$ cat src/rtl/hello_count_sequencer_pkg.sv
// Shared types and segment encodings for the HELLO scroller / seconds counter.
// Segment patterns are gfedcba with 1 = lit.
package hello_count_sequencer_pkg;

  typedef enum logic [1:0] {
    StIdle   = 2'd0,
    StScroll = 2'd1,
    StCount  = 2'd2,
    StDone   = 2'd3
  } state_e;

  localparam logic [6:0] SEG_BLANK = 7'b0000000;
  localparam logic [6:0] SEG_H     = 7'b1110110;
  localparam logic [6:0] SEG_E     = 7'b1111001;
  localparam logic [6:0] SEG_L     = 7'b0111000;
  localparam logic [6:0] SEG_O     = 7'b0111111;

  localparam logic [6:0] SEG_DIGIT [10] = '{
    7'b0111111, 7'b0000110, 7'b1011011, 7'b1001111, 7'b1100110,
    7'b1101101, 7'b1111101, 7'b0000111, 7'b1111111, 7'b1101111
  };

  localparam int unsigned SCROLL_LEN = 6;
  localparam logic [6:0] SCROLL_SEQ [SCROLL_LEN] = '{
    SEG_H, SEG_E, SEG_L, SEG_L, SEG_O, SEG_BLANK
  };

  function automatic logic [6:0] digit_seg(input logic [3:0] d);
    return (d <= 4'd9) ? SEG_DIGIT[d] : SEG_BLANK;
  endfunction

endpackage

$ cat src/rtl/hello_count_sequencer_tick_gen.sv
// Free-running tick divider; tick is a registered flag that is high exactly while the
// counter holds TICK_DIV-1, so it freezes together with the counter when en drops.
module hello_count_sequencer_tick_gen #(
  parameter int unsigned TICK_DIV = 50_000_000
) (
  input  logic clk,
  input  logic clr,
  input  logic en,
  input  logic sync_clear,
  output logic tick
);

  localparam int unsigned W = $clog2(TICK_DIV);
  localparam logic [W-1:0] CNT_LAST = W'(TICK_DIV - 1);
  localparam logic [W-1:0] CNT_PRE  = W'(TICK_DIV - 2);

  logic [W-1:0] cnt_q, cnt_d;
  logic         tick_q, tick_d;

  always_comb begin
    cnt_d  = cnt_q;
    tick_d = tick_q;
    if (sync_clear) begin
      cnt_d  = '0;
      tick_d = 1'b0;
    end else if (en) begin
      cnt_d  = (cnt_q == CNT_LAST) ? '0 : cnt_q + W'(1);
      tick_d = (cnt_q == CNT_PRE);
    end
  end

  always_ff @(posedge clk or negedge clr) begin
    if (!clr) begin
      cnt_q  <= '0;
      tick_q <= 1'b0;
    end else begin
      cnt_q  <= cnt_d;
      tick_q <= tick_d;
    end
  end

  assign tick = tick_q;

endmodule

$ cat src/rtl/hello_count_sequencer.sv
// Six-digit display controller: scrolls HELLO, counts BCD seconds to COUNT_MAX, then blinks.
// All digit, state and tick outputs come straight from flops.
module hello_count_sequencer
  import hello_count_sequencer_pkg::*;
#(
  parameter int unsigned TICK_DIV     = 50_000_000,
  parameter int unsigned SCROLL_STEPS = 10,
  parameter int unsigned COUNT_MAX    = 59
) (
  input  logic       clk,
  input  logic       clr,
  input  logic       run,
  input  logic       pause,
  output logic       tick_o,
  output logic [1:0] state_o,
  output logic [6:0] HEX0,
  output logic [6:0] HEX1,
  output logic [6:0] HEX2,
  output logic [6:0] HEX3,
  output logic [6:0] HEX4,
  output logic [6:0] HEX5
);

  localparam logic [7:0] STEPS_LAST = 8'(SCROLL_STEPS - 1);
  localparam logic [3:0] MAX_TENS   = 4'(COUNT_MAX / 10);
  localparam logic [3:0] MAX_ONES   = 4'(COUNT_MAX % 10);

  state_e     state_q, state_d;
  logic [6:0] hex_q [6];
  logic [6:0] hex_d [6];
  logic [7:0] step_q, step_d;
  logic [2:0] chr_q, chr_d;
  logic [3:0] ones_q, ones_d, tens_q, tens_d;
  logic [3:0] ones_inc, tens_inc;
  logic       blink_q, blink_d;
  logic       tick;

  hello_count_sequencer_tick_gen #(
    .TICK_DIV(TICK_DIV)
  ) u_tick_gen (
    .clk       (clk),
    .clr       (clr),
    .en        (run & ~pause),
    .sync_clear(~run),
    .tick      (tick)
  );

  always_comb begin
    if (ones_q == 4'd9) begin
      ones_inc = 4'd0;
      tens_inc = tens_q + 4'd1;
    end else begin
      ones_inc = ones_q + 4'd1;
      tens_inc = tens_q;
    end
  end

  always_comb begin
    state_d = state_q;
    hex_d   = hex_q;
    step_d  = step_q;
    chr_d   = chr_q;
    ones_d  = ones_q;
    tens_d  = tens_q;
    blink_d = blink_q;
    if (!run) begin
      state_d = StIdle;
      hex_d   = '{default: SEG_BLANK};
      step_d  = '0;
      chr_d   = '0;
      ones_d  = '0;
      tens_d  = '0;
      blink_d = 1'b1;
    end else if (!pause) begin
      case (state_q)
        StIdle: state_d = StScroll;
        StScroll: begin
          if (tick) begin
            if (step_q == STEPS_LAST) begin
              // The final scroll tick lands directly on 00 instead of shifting.
              state_d  = StCount;
              hex_d    = '{default: SEG_BLANK};
              hex_d[0] = SEG_DIGIT[0];
              hex_d[1] = SEG_DIGIT[0];
              ones_d   = '0;
              tens_d   = '0;
              blink_d  = 1'b1;
            end else begin
              for (int i = 5; i > 0; i--) hex_d[i] = hex_q[i-1];
              hex_d[0] = SCROLL_SEQ[chr_q];
              chr_d    = (chr_q == 3'(SCROLL_LEN - 1)) ? 3'd0 : chr_q + 3'd1;
              step_d   = step_q + 8'd1;
            end
          end
        end
        StCount: begin
          if (tick) begin
            ones_d   = ones_inc;
            tens_d   = tens_inc;
            hex_d[0] = digit_seg(ones_inc);
            hex_d[1] = digit_seg(tens_inc);
            if (tens_inc == MAX_TENS && ones_inc == MAX_ONES) state_d = StDone;
          end
        end
        StDone: begin
          if (tick) begin
            blink_d  = ~blink_q;
            hex_d[0] = blink_q ? SEG_BLANK : digit_seg(ones_q);
            hex_d[1] = blink_q ? SEG_BLANK : digit_seg(tens_q);
          end
        end
        default: state_d = StIdle;
      endcase
    end
  end

  always_ff @(posedge clk or negedge clr) begin
    if (!clr) begin
      state_q <= StIdle;
      hex_q   <= '{default: SEG_BLANK};
      step_q  <= '0;
      chr_q   <= '0;
      ones_q  <= '0;
      tens_q  <= '0;
      blink_q <= 1'b1;
    end else begin
      state_q <= state_d;
      hex_q   <= hex_d;
      step_q  <= step_d;
      chr_q   <= chr_d;
      ones_q  <= ones_d;
      tens_q  <= tens_d;
      blink_q <= blink_d;
    end
  end

  assign tick_o  = tick;
  assign state_o = state_q;
  assign HEX0    = hex_q[0];
  assign HEX1    = hex_q[1];
  assign HEX2    = hex_q[2];
  assign HEX3    = hex_q[3];
  assign HEX4    = hex_q[4];
  assign HEX5    = hex_q[5];

endmodule
$ cat config.mk
export PLATFORM = asap7
export DESIGN_NAME = hello_count_sequencer
export DESIGN_NICKNAME = d
export VERILOG_FILES = /design/src/rtl/hello_count_sequencer_pkg.sv /design/src/rtl/hello_count_sequencer_tick_gen.sv /design/src/rtl/hello_count_sequencer.sv
export SDC_FILE = /design/constraint.sdc
export NUM_CORES = 1
export LEC_CHECK = 0
export BUFFER_PORTS_ARGS = -buffer_cell BUFx2_ASAP7_75t_R
export CORE_UTILIZATION = 34
export CORNER = BC
export CTS_BUF_LIST = BUFx8_ASAP7_75t_R
export DETAILED_ROUTE_END_ITERATION = 6
export GPL_TIMING_DRIVEN = 0
export PLACE_DENSITY = 0.63
export REMOVE_ABC_BUFFERS = 1
export SYNTH_ARGS = -nofsm -noshare
export SYNTH_HDL_FRONTEND = slang
export SYNTH_SLANG_ARGS = --single-unit
$ cat constraint.sdc
# times in ps, capacitances in fF
create_clock -name clk -period 370 [get_ports clk]
set_input_delay 74 -clock clk [delete_from_list [all_inputs] [get_ports clk]]
set_output_delay 74 -clock clk [all_outputs]
set_load 3 [all_outputs]
==> results by group, run 1 <==
Run status
  • Status: completed

Power
  • Power density cells: around 7000 mW/mm²
  • Worst VDD drop: 2.72 mV
  • Leakage: 45.3 nW

Setup path
  • CP max stage delay: about 87 ps
  • Setup crit end: step_q[7]
  • Crit path buf inv count: 1
  • Slowest library cell on the worst path: DFFASRHQNx1
  • Kind of cell adding the most delay to the critical path: simple AND/OR/NAND/NOR gates
  • Critical path depth: 6
  • Crit-path cells: INVx1, OA31x2, OR5x1, OR4x1, XOR2x2, AND2x2
  • R2R cell count: 6
  • Max Fanout on Critical Path: 31
  • Worst Path Arrival: roughly 370 ps
  • Crit Path Class: reg -> reg
  • R2R setup slack: 30 ps
  • FF-to-FF End: step_q[7]
  • Required time of the critical path: 398 ps
  • CP startpoint: state_o[1]
  • Critical path launch point type: flip-flop
  • Crit path capture type: flip-flop
  • FF-to-FF Start: state_o[1]

STA
  • Setup TNS: 0 ps
  • Final setup fails: 0
  • RSZ-0062 raised after global routing: false
  • Fin. Hold Viols: 0
  • Worst-Margin Slew: ~170 ps
  • Max Slew Vio Count: 0
  • Final worst path period need: between 300 and 400 ps
  • Relative slew slack: ~46%
  • Final Cycle Share: 91.8%
  • Fin Clk Skew: 3.14 ps
  • Max Fclk: ~2.9 GHz

Synthesis
  • Synthesized area: roughly 81 µm²
  • Ys Warns: 1
  • Post-synthesis compound-gate area fraction: between 20% and 30%
  • Syn Inst Count: 591
  • Post-synth ARST share: 100%
  • FF+latch count, synth: 91
  • Area contributors post-synth: DFFASRHQNx1 42%, AO21x1 6.8%, AO32x1 5.3%
  • Largest area contributor in the netlist: DFFASRHQNx1
  • Mean area per synthesized cell: around 0.14 µm²
  • XOR/XNOR share of the synthesized area: roughly 3.2%
  • Synth top area share: 42.4%
  • Sequential area share after synthesis: between 40% and 50%
  • Largest family of logic cells by synthesized area: compound AO/OA/AOI/OAI gates
  • Post-synthesis adder-cell area fraction: 0.161%
  • Simple-Gate Fraction of Synth Area: a little over 20%
  • Leading register cell type out of synthesis: DFFASRHQNx1
  • Netlist cell types: 42

CTS
  • CTS Root Cell: BUFx8
  • Cts hold-fix bufs: 0
  • Longest Clk Path Bufs: 2
  • Skew-Pair Late Insertion Delay: 43 ps
  • CTS tree: built
  • Setup bufs post-CTS: 0
  • Gates resized, CTS repair: 0
  • Worst-path clk slew: roughly 14 ps
  • TritonCTS buffer count: 9
  • Clk sinks: 91
  • H-tree depth: 3

Cells and area
  • Layout fillers: 1207
  • Multi-input gate area: around 40 µm²
  • Layout Nets: ~700
  • Diode count: 0
  • Post-layout util: around two fifths
  • Fraction of layout cells with a size suffix above 1: about a quarter
  • Area Growth Syn to Fin: 12.5%
  • Reg area: around 34 µm²

Detailed routing
  • Drt first pass iters: 4
  • Antenna-violating nets left: 0
  • DRT iter0 DRCs: approximately 160
  • DR vias: a little over 6k
  • Residual DRC count: 0
  • Drt wl/cell: ~2 µm
  • Vias/cell: ~7.4
  • Drt total wl: about 1700 µm

Global routing
  • GRT overflow: 0
  • Vias in the first global route: 5269
  • Largest net degree at the start of global routing: a little over 90
  • All-Layer GR Usage: 6.60%
  • First-pass GRT wire length: 2650 µm

Floorplanning
  • Die W: between 15 and 20 µm
  • Core area: between 200 and 250 µm²
  • Row count: 56
  • Top Ports: roughly 50
  • Initial Util: around a third
  • Height of the die: approximately 17 µm
  • Die area: roughly 300 µm²

Placed design
  • DP HPWL: roughly 1100 µm
  • Final GP Congestion: between 0.5 and 0.6
  • Number of port buffers: 48

Hold path
  • Min-Delay Path Class: in -> async

Flow run
  • MaxCap Viol Count: 0
-- final cells by class --
type                            instances  area share [%]
Multi-Input combinational cell        385            44.2
Inverter                               71            3.41
Sequential cell                        91            37.7
Timing Repair Buffer                   50            4.52
Clock inverter                          5           0.398
Tap cell                              112            3.57
Tie cell                               91            4.35
Clock buffer                           10            1.91
-- flip-flops by register name (all words and copies together) (netlist names), 4 cells and up --
signal,cells
HEX1,7
step_q,8
ones_q,4
HEX4,7
HEX0,7
HEX5,7
HEX3,7
u_tick_gen.cnt_q,26
tens_q,4
HEX2,7
-- cell families after synthesis --
| family | count (synthesis) |
|---|---|
| AO/OA/AOI/OAI | 191 |
| AND/OR/NAND/NOR | 177 |
| buffers and inverters | 114 |
| flip-flops | 91 |
| XOR/XNOR | 16 |
| adder cells (fa/ha/maj) | 1 |
| other | 1 |
-- worst min path at each step --
stage / from / to / cells after the start
final: clr / u_tick_gen.cnt_q[22] / 1
after global routing: clr / u_tick_gen.cnt_q[22] / 1
after CTS: HEX5[0] / HEX5[0] / 2
after detailed placement: HEX5[0] / HEX5[0] / 2
after global placement: HEX5[5] / HEX5[5] / 2
after floorplan: clr / blink_q / 0
-- placed cells by master, fill, tap and decap left out, drive strengths merged, types with 20 or more instances in the layout --
| cell type | Yosys | final |
|---|---|---|
| TIEHI | 1 | 91 |
| AO21 | 63 | 63 |
| AND3 | 35 | 35 |
| AND2 | 30 | 30 |
| AO32 | 37 | 37 |
| OR3 | 30 | 30 |
| OAI21 | 20 | 20 |
| BUF | 43 | 60 |
| OA21 | 23 | 23 |
| DFFASRHQN | 91 | 91 |
| INV | 71 | 76 |
-- Yosys cell counts (2+ instances only) --
library cell	number
OR3x1	26
AND2x2	30
BUFx2	39
OR4x1	9
AO21x1	63
OAI21x1	20
BUFx3	3
NOR2x1	15
AND5x1	4
OR2x2	12
XOR2x2	11
OA21x2	23
DFFASRHQNx1	91
OA211x2	14
AND4x1	11
AOI22x1	2
AO32x1	37
OR4x2	3
AO222x2	3
AOI21x1	7
AO31x2	2
NOR3x1	2
OR3x2	4
OR5x1	8
INVx1	70
AND3x1	34
XNOR2x2	5
AO22x1	5
NAND2x1	17
AO221x1	9
-- report_power, final --
part / switching [mW] / leakage [nW] / internal (mW)
combinational: 0.0721 / 34.2 / 0.0539
sequential: 0.0138 / 9.29 / 0.245
clock: 0.133 / 1.77 / 0.129
total: 0.219 / 45.3 / 0.427
-- layer usage --
layer  GRT usage, %  wire [µm]  up-vias
M3             12.4        806      276
M6                0          0        0
M5             2.12         50        0
M7                0          0        -
M4             1.44        109       44
M1                -          -     2259
M2             16.5        695     3479
-- through the flow --
stage	total power, mW	setup slack [ps]	std cells	cell area, µm²	hold WS (ps)
floorplan	0.352	64.4	638	82.0	48.2
detailed placement	0.387	2.14	798	88.8	46.3
CTS	0.649	32.3	813	90.9	46.6
global placement	0.387	2.59	798	88.8	46.3
finish	0.646	30.2	815	91.5	39.2
global route	0.669	20.8	815	91.5	39.5
Power figures use the tool's default switching activity.
==> run 2: changes to the inputs <==
--- a/config.mk
+++ b/config.mk
@@ -6,12 +6,14 @@
 export NUM_CORES = 1
 export LEC_CHECK = 0
 export BUFFER_PORTS_ARGS = -buffer_cell BUFx2_ASAP7_75t_R
+export CELL_PAD_IN_SITES_DETAIL_PLACEMENT = 1
+export CELL_PAD_IN_SITES_GLOBAL_PLACEMENT = 1
 export CORE_UTILIZATION = 34
 export CORNER = BC
 export CTS_BUF_LIST = BUFx8_ASAP7_75t_R
 export DETAILED_ROUTE_END_ITERATION = 6
 export GPL_TIMING_DRIVEN = 0
-export PLACE_DENSITY = 0.63
+export PLACE_DENSITY = 0.72
 export REMOVE_ABC_BUFFERS = 1
 export SYNTH_ARGS = -nofsm -noshare
 export SYNTH_HDL_FRONTEND = slang
==> results by group, run 2 (same netlist as run 1, synthesis figures left out) <==
STA
  • Final hold slack: about 39 ps
  • Final setup fails: 0
  • Fin. Hold Viols: 0
  • Setup TNS: 0 ps
  • RSZ-0062 raised after global routing: false
  • Fin Clk Skew: roughly 3.6 ps
  • Relative slew slack: between 40% and 50%
  • Final Cycle Share: around 93%
  • Worst-Margin Slew: 179 ps
  • Final worst path period need: between 300 and 400 ps
  • Max Slew Vio Count: 0
  • Max Fclk: slightly below 3 GHz

CTS
  • CTS Root Cell: BUFx8
  • H-tree depth: 3
  • Worst-path clk slew: 16 ps
  • Clk sinks: 91
  • Longest Clk Path Bufs: 2
  • Skew-Pair Late Insertion Delay: between 40 and 50 ps
  • TritonCTS buffer count: 9
  • Cts hold-fix bufs: 0
  • Setup bufs post-CTS: 0
  • CTS tree: built
  • Gates resized, CTS repair: 0

Cells and area
  • Diode count: 0
  • Largest Register: u_tick_gen.cnt_q
  • Commonest cells after routing, fill and taps aside: 91 x DFFASRHQNx1, 91 x TIEHIx1, 70 x INVx1, 63 x AO21x1, 48 x BUFx2
  • Layout fillers: roughly 1.4k
  • Layout Nets: 703
  • Max reg flops: 26
  • Fraction of layout cells with a size suffix above 1: roughly a quarter
  • Largest registers: u_tick_gen.cnt_q (26), step_q (8)
  • Area Growth Syn to Fin: 12.9%

Power
  • Leakage: between 40 and 50 nW
  • Power density cells: 7110 mW/mm²
  • Worst VDD drop: about 2.5 mV

Global routing
  • Busiest grt layer: M2
  • M3 GRT Util: between 10% and 20%
  • GRT overflow: 0
  • Vias in the first global route: 5740
  • All-Layer GR Usage: approximately 7.3%
  • GR Util M2: between 10% and 20%
  • First-pass GRT wire length: a little under 3000 µm
  • Largest net degree at the start of global routing: between 90 and 100
  • GRT M4 Usage: 1.25%

Detailed routing
  • Wl on M2: slightly above 700 µm
  • Antenna-violating nets left: 0
  • Vias/cell: about 7.7
  • Drt wl/cell: ~2.3 µm
  • M4 wire length: about 130 µm
  • WL M3: around 940 µm
  • Drt total wl: 1840 µm
  • DRT iter0 DRCs: between 150 and 200
  • Residual DRC count: 0
  • Drt first pass iters: 7
  • DR vias: approximately 6.3k

Floorplanning
  • Top Ports: 49
  • Die area: around 310 µm²
  • Core area: roughly 230 µm²
  • Die W: roughly 17 µm
  • Row count: between 50 and 60
  • Height of the die: ~17 µm
  • Initial Util: between 30% and 40%

Setup path
  • CP max stage delay: approximately 88 ps
  • Required time of the critical path: about 400 ps
  • Crit Path Class: reg -> reg
  • Worst Path Arrival: ~370 ps
  • Slowest library cell on the worst path: DFFASRHQNx1
  • Critical path launch point type: flip-flop
  • Crit path capture type: flip-flop
  • Max Fanout on Critical Path: 31
  • Crit-path cells: INVx1, OA31x2, OR5x1, OR4x1, XOR2x2, AND2x2

Placed design
  • DP HPWL: roughly 1300 µm
  • Final GP Congestion: around 0.55
  • Number of port buffers: between 40 and 50

Run status
  • Status: completed

Hold path
  • Min-Delay Path Class: in -> async

Flow run
  • MaxCap Viol Count: 0
## run 2: power breakdown
part | internal (mW) | switching [mW]
clock network | 0.122 | 0.145
logic | 0.0540 | 0.0740
registers | 0.244 | 0.0138
total | 0.421 | 0.232
## run 2: cell type report
class	count	area [µm²]	share of cell area (%)
Tap cell	112	3.27	3.56
Inverter	71	3.12	3.40
Clock inverter	7	0.816	0.889
Timing Repair Buffer	50	4.14	4.51
Clock buffer	9	1.57	1.71
Multi-Input combinational cell	385	40.4	44.0
Sequential cell	91	34.5	37.6
Tie cell	91	3.98	4.33
## run 2: metal layers
metal,up-vias,part of all wire (%)
M7,-,0
M6,0,0
M5,2,2.4
M4,50,6.8
M3,296,51
M2,3665,40
M1,2260,-
## run 2: final timing paths
path	startpoint	to	slack, ps	cells past startpoint
max	state_o[1]	step_q[7]	26	6
min	clr	u_tick_gen.cnt_q[3]	39	1
max reg2reg	state_o[1]	step_q[7]	26	6
min reg2reg	HEX5[2]	HEX5[2]	47	2
max in group asynchronous	clr	HEX0[3]	226	3
min in group clk	HEX5[2]	HEX5[2]	47	2
## run 2: worst max-delay path, delay by kind of cell, from the launching register on
family	cells	cell delay, ps
AND/OR/NAND/NOR	3	100
flip-flops	1	88
buffers and inverters	1	63
AO/OA/AOI/OAI	1	45
XOR/XNOR	1	26
## run 2: through the flow
step,area (µm²),util [%],cells,power (mW),worst slack (ps)
after CTS,91.2,39.2,814,0.656,24.9
final,91.8,39.5,816,0.653,26.1
after global routing,91.8,39.5,816,0.676,16.9
after floorplan,82.0,-,638,0.352,64.4
after detailed placement,88.8,38.2,798,0.389,1.89
after global placement,88.8,38.2,798,0.387,7.76
==> run 3: changes to the inputs <==
--- a/config.mk
+++ b/config.mk
@@ -5,15 +5,15 @@
 export SDC_FILE = /design/constraint.sdc
 export NUM_CORES = 1
 export LEC_CHECK = 0
-export BUFFER_PORTS_ARGS = -buffer_cell BUFx2_ASAP7_75t_R
 export CELL_PAD_IN_SITES_DETAIL_PLACEMENT = 1
 export CELL_PAD_IN_SITES_GLOBAL_PLACEMENT = 1
 export CORE_UTILIZATION = 34
 export CORNER = BC
 export CTS_BUF_LIST = BUFx8_ASAP7_75t_R
 export DETAILED_ROUTE_END_ITERATION = 6
+export DONT_BUFFER_PORTS = 1
 export GPL_TIMING_DRIVEN = 0
-export PLACE_DENSITY = 0.72
+export PLACE_DENSITY = 0.7
 export REMOVE_ABC_BUFFERS = 1
 export SYNTH_ARGS = -nofsm -noshare
 export SYNTH_HDL_FRONTEND = slang
==> results by group, run 3 (same netlist as run 1, synthesis figures left out) <==
Cells and area
  • Layout fillers: approximately 1.3k
  • Multi-input gate area: 40.4 µm²
  • Fraction of layout cells with a size suffix above 1: just under 20%
  • Largest Register: u_tick_gen.cnt_q
  • Area Growth Syn to Fin: 8.55%
  • Final Instance Area: ~90 µm²
  • Commonest cells after routing, fill and taps aside: 91 x DFFASRHQNx1, 91 x TIEHIx1, 70 x INVx1, 63 x AO21x1, 37 x AO32x1
  • Reg area: around 34 µm²
  • Largest registers: u_tick_gen.cnt_q (26), step_q (8)
  • Diode count: 0
  • Max reg flops: 26
  • Layout Nets: roughly 650

Power
  • Clk pwr share: 44.5%
  • Switch Pwr: around 230 µW
  • Leakage: roughly 42 nW
  • Int Pwr: 413 µW
  • Power density cells: ~7300 mW/mm²
  • Switch share: 36.1%
  • Flop pwr share: between 30 and 40%
  • Worst VDD drop: roughly 3.2 mV
  • Combinational cell fraction of total power: 15.7%

CTS
  • TritonCTS buffer count: 9
  • Cts hold-fix bufs: 0
  • H-tree depth: 3
  • CTS Root Cell: BUFx8
  • Clk sinks: around 90
  • Longest Clk Path Bufs: 2
  • Skew-Pair Late Insertion Delay: roughly 44 ps
  • Gates resized, CTS repair: 0
  • Worst-path clk slew: around 15 ps
  • CTS tree: built
  • Setup bufs post-CTS: 0

Detailed routing
  • Antenna-violating nets left: 0
  • Residual DRC count: 0
  • Drt first pass iters: 4
  • Drt wl/cell: 2.35 µm
  • Drt total wl: about 1800 µm
  • DR vias: 5888
  • WL M3: roughly 900 µm
  • Vias/cell: roughly 7.7
  • Wl on M2: approximately 730 µm
  • DRT iter0 DRCs: between 150 and 200
  • M4 wire length: ~100 µm

Setup path
  • Crit path capture type: flip-flop
  • Crit-path cells: INVx1, OA31x2, OR5x1, OR4x1, XOR2x2, AND2x2
  • Required time of the critical path: ~400 ps
  • Crit path buf inv count: 1
  • CP max stage delay: 91 ps
  • Slowest library cell on the worst path: DFFASRHQNx1
  • Worst Path Arrival: about 380 ps
  • Kind of cell adding the most delay to the critical path: simple AND/OR/NAND/NOR gates
  • Crit Path Class: reg -> reg
  • Critical path launch point type: flip-flop
  • Max Fanout on Critical Path: 31

Placed design
  • Placement Setup Slack: 23.7 ps
  • DP HPWL: approximately 1200 µm
  • Number of port buffers: 0
  • Post-DP Area: around 85 µm²
  • Final GP Congestion: 0.560

Global routing
  • Largest net degree at the start of global routing: 92
  • All-Layer GR Usage: approximately 7.1%
  • GRT overflow: 0
  • First-pass GRT wire length: around 2900 µm
  • Vias in the first global route: about 5.5k

STA
  • Relative slew slack: 39.4%
  • Final Cycle Share: between 90% and 100%
  • Fin Clk Skew: roughly 3.6 ps
  • RSZ-0062 raised after global routing: false
  • Max Slew Vio Count: 0
  • Final worst path period need: approximately 350 ps
  • Final hold slack: ~14 ps
  • Fin. Hold Viols: 0
  • Max Fclk: 2.82 GHz
  • Final setup fails: 0
  • Setup ws final: between 15 and 20 ps
  • Setup TNS: 0 ps
  • Worst-Margin Slew: 194 ps

Floorplanning
  • Height of the die: 17.5 µm
  • Die area: ~310 µm²
  • Top Ports: 49
  • Die W: about 17 µm
  • Core area: 233 µm²
  • Initial Util: 35.0%
  • Row count: between 50 and 60

Hold path
  • Min-Delay Path Class: in -> async

Flow run
  • MaxCap Viol Count: 0

Run status
  • Status: completed
-- run 3: path summary, 6_finish.rpt --
kind | start | endpoint | slack, ps | depth (start not counted)
min in group clk | run | u_tick_gen.cnt_q[5] | 30 | 1
setup reg to reg | state_o[1] | step_q[7] | 16 | 6
setup / recovery | state_o[1] | step_q[7] | 16 | 6
hold reg to reg | HEX0[5] | HEX1[5] | 51 | 2
max in group asynchronous | clr | HEX0[0] | 298 | 0
hold / removal | clr | u_tick_gen.cnt_q[6] | 14 | 0
-- run 3: final cells by class --
cell class              instances  area share [%]
clock buffers                   9            1.78
clock inverters                 7            1.62
inverters                      71            3.53
multi-input cells             385            45.8
flip-flops and latches         91            39.1
well taps                     112            3.70
tie cells                      91            4.51
-- run 3: per-layer routing --
metal | part of all wire [%] | track usage, % | vias up
M1 | - | - | 2160
M2 | 41 | 16.7 | 3450
M3 | 51 | 14.6 | 235
M4 | 5.8 | 1.62 | 43
M5 | 2.7 | 1.76 | 0
M6 | 0 | 0 | 0
M7 | 0 | 0 | -
-- run 3: metrics by stage --
stage / std cells / total power, mW / util (%)
2_1_floorplan: 638 / 0.352 / -
3_5_place_dp: 750 / 0.365 / 36.7
5_1_grt: 766 / 0.668 / 37.9
6_report: 766 / 0.646 / 37.9
3_3_place_gp: 750 / 0.363 / 36.7
4_1_cts: 766 / 0.651 / 37.9
-- run 3: power groups by stage --
| stage | Sequential [mW] | Clock, mW | Combinational [mW] |
|---|---|---|---|
| floorplan | 0.262 | 0 | 0.0899 |
| global placement | 0.264 | 0 | 0.100 |
| detailed placement | 0.264 | 0 | 0.102 |
| CTS | 0.258 | 0.292 | 0.102 |
| global route | 0.259 | 0.303 | 0.107 |
| finish | 0.258 | 0.287 | 0.101 |
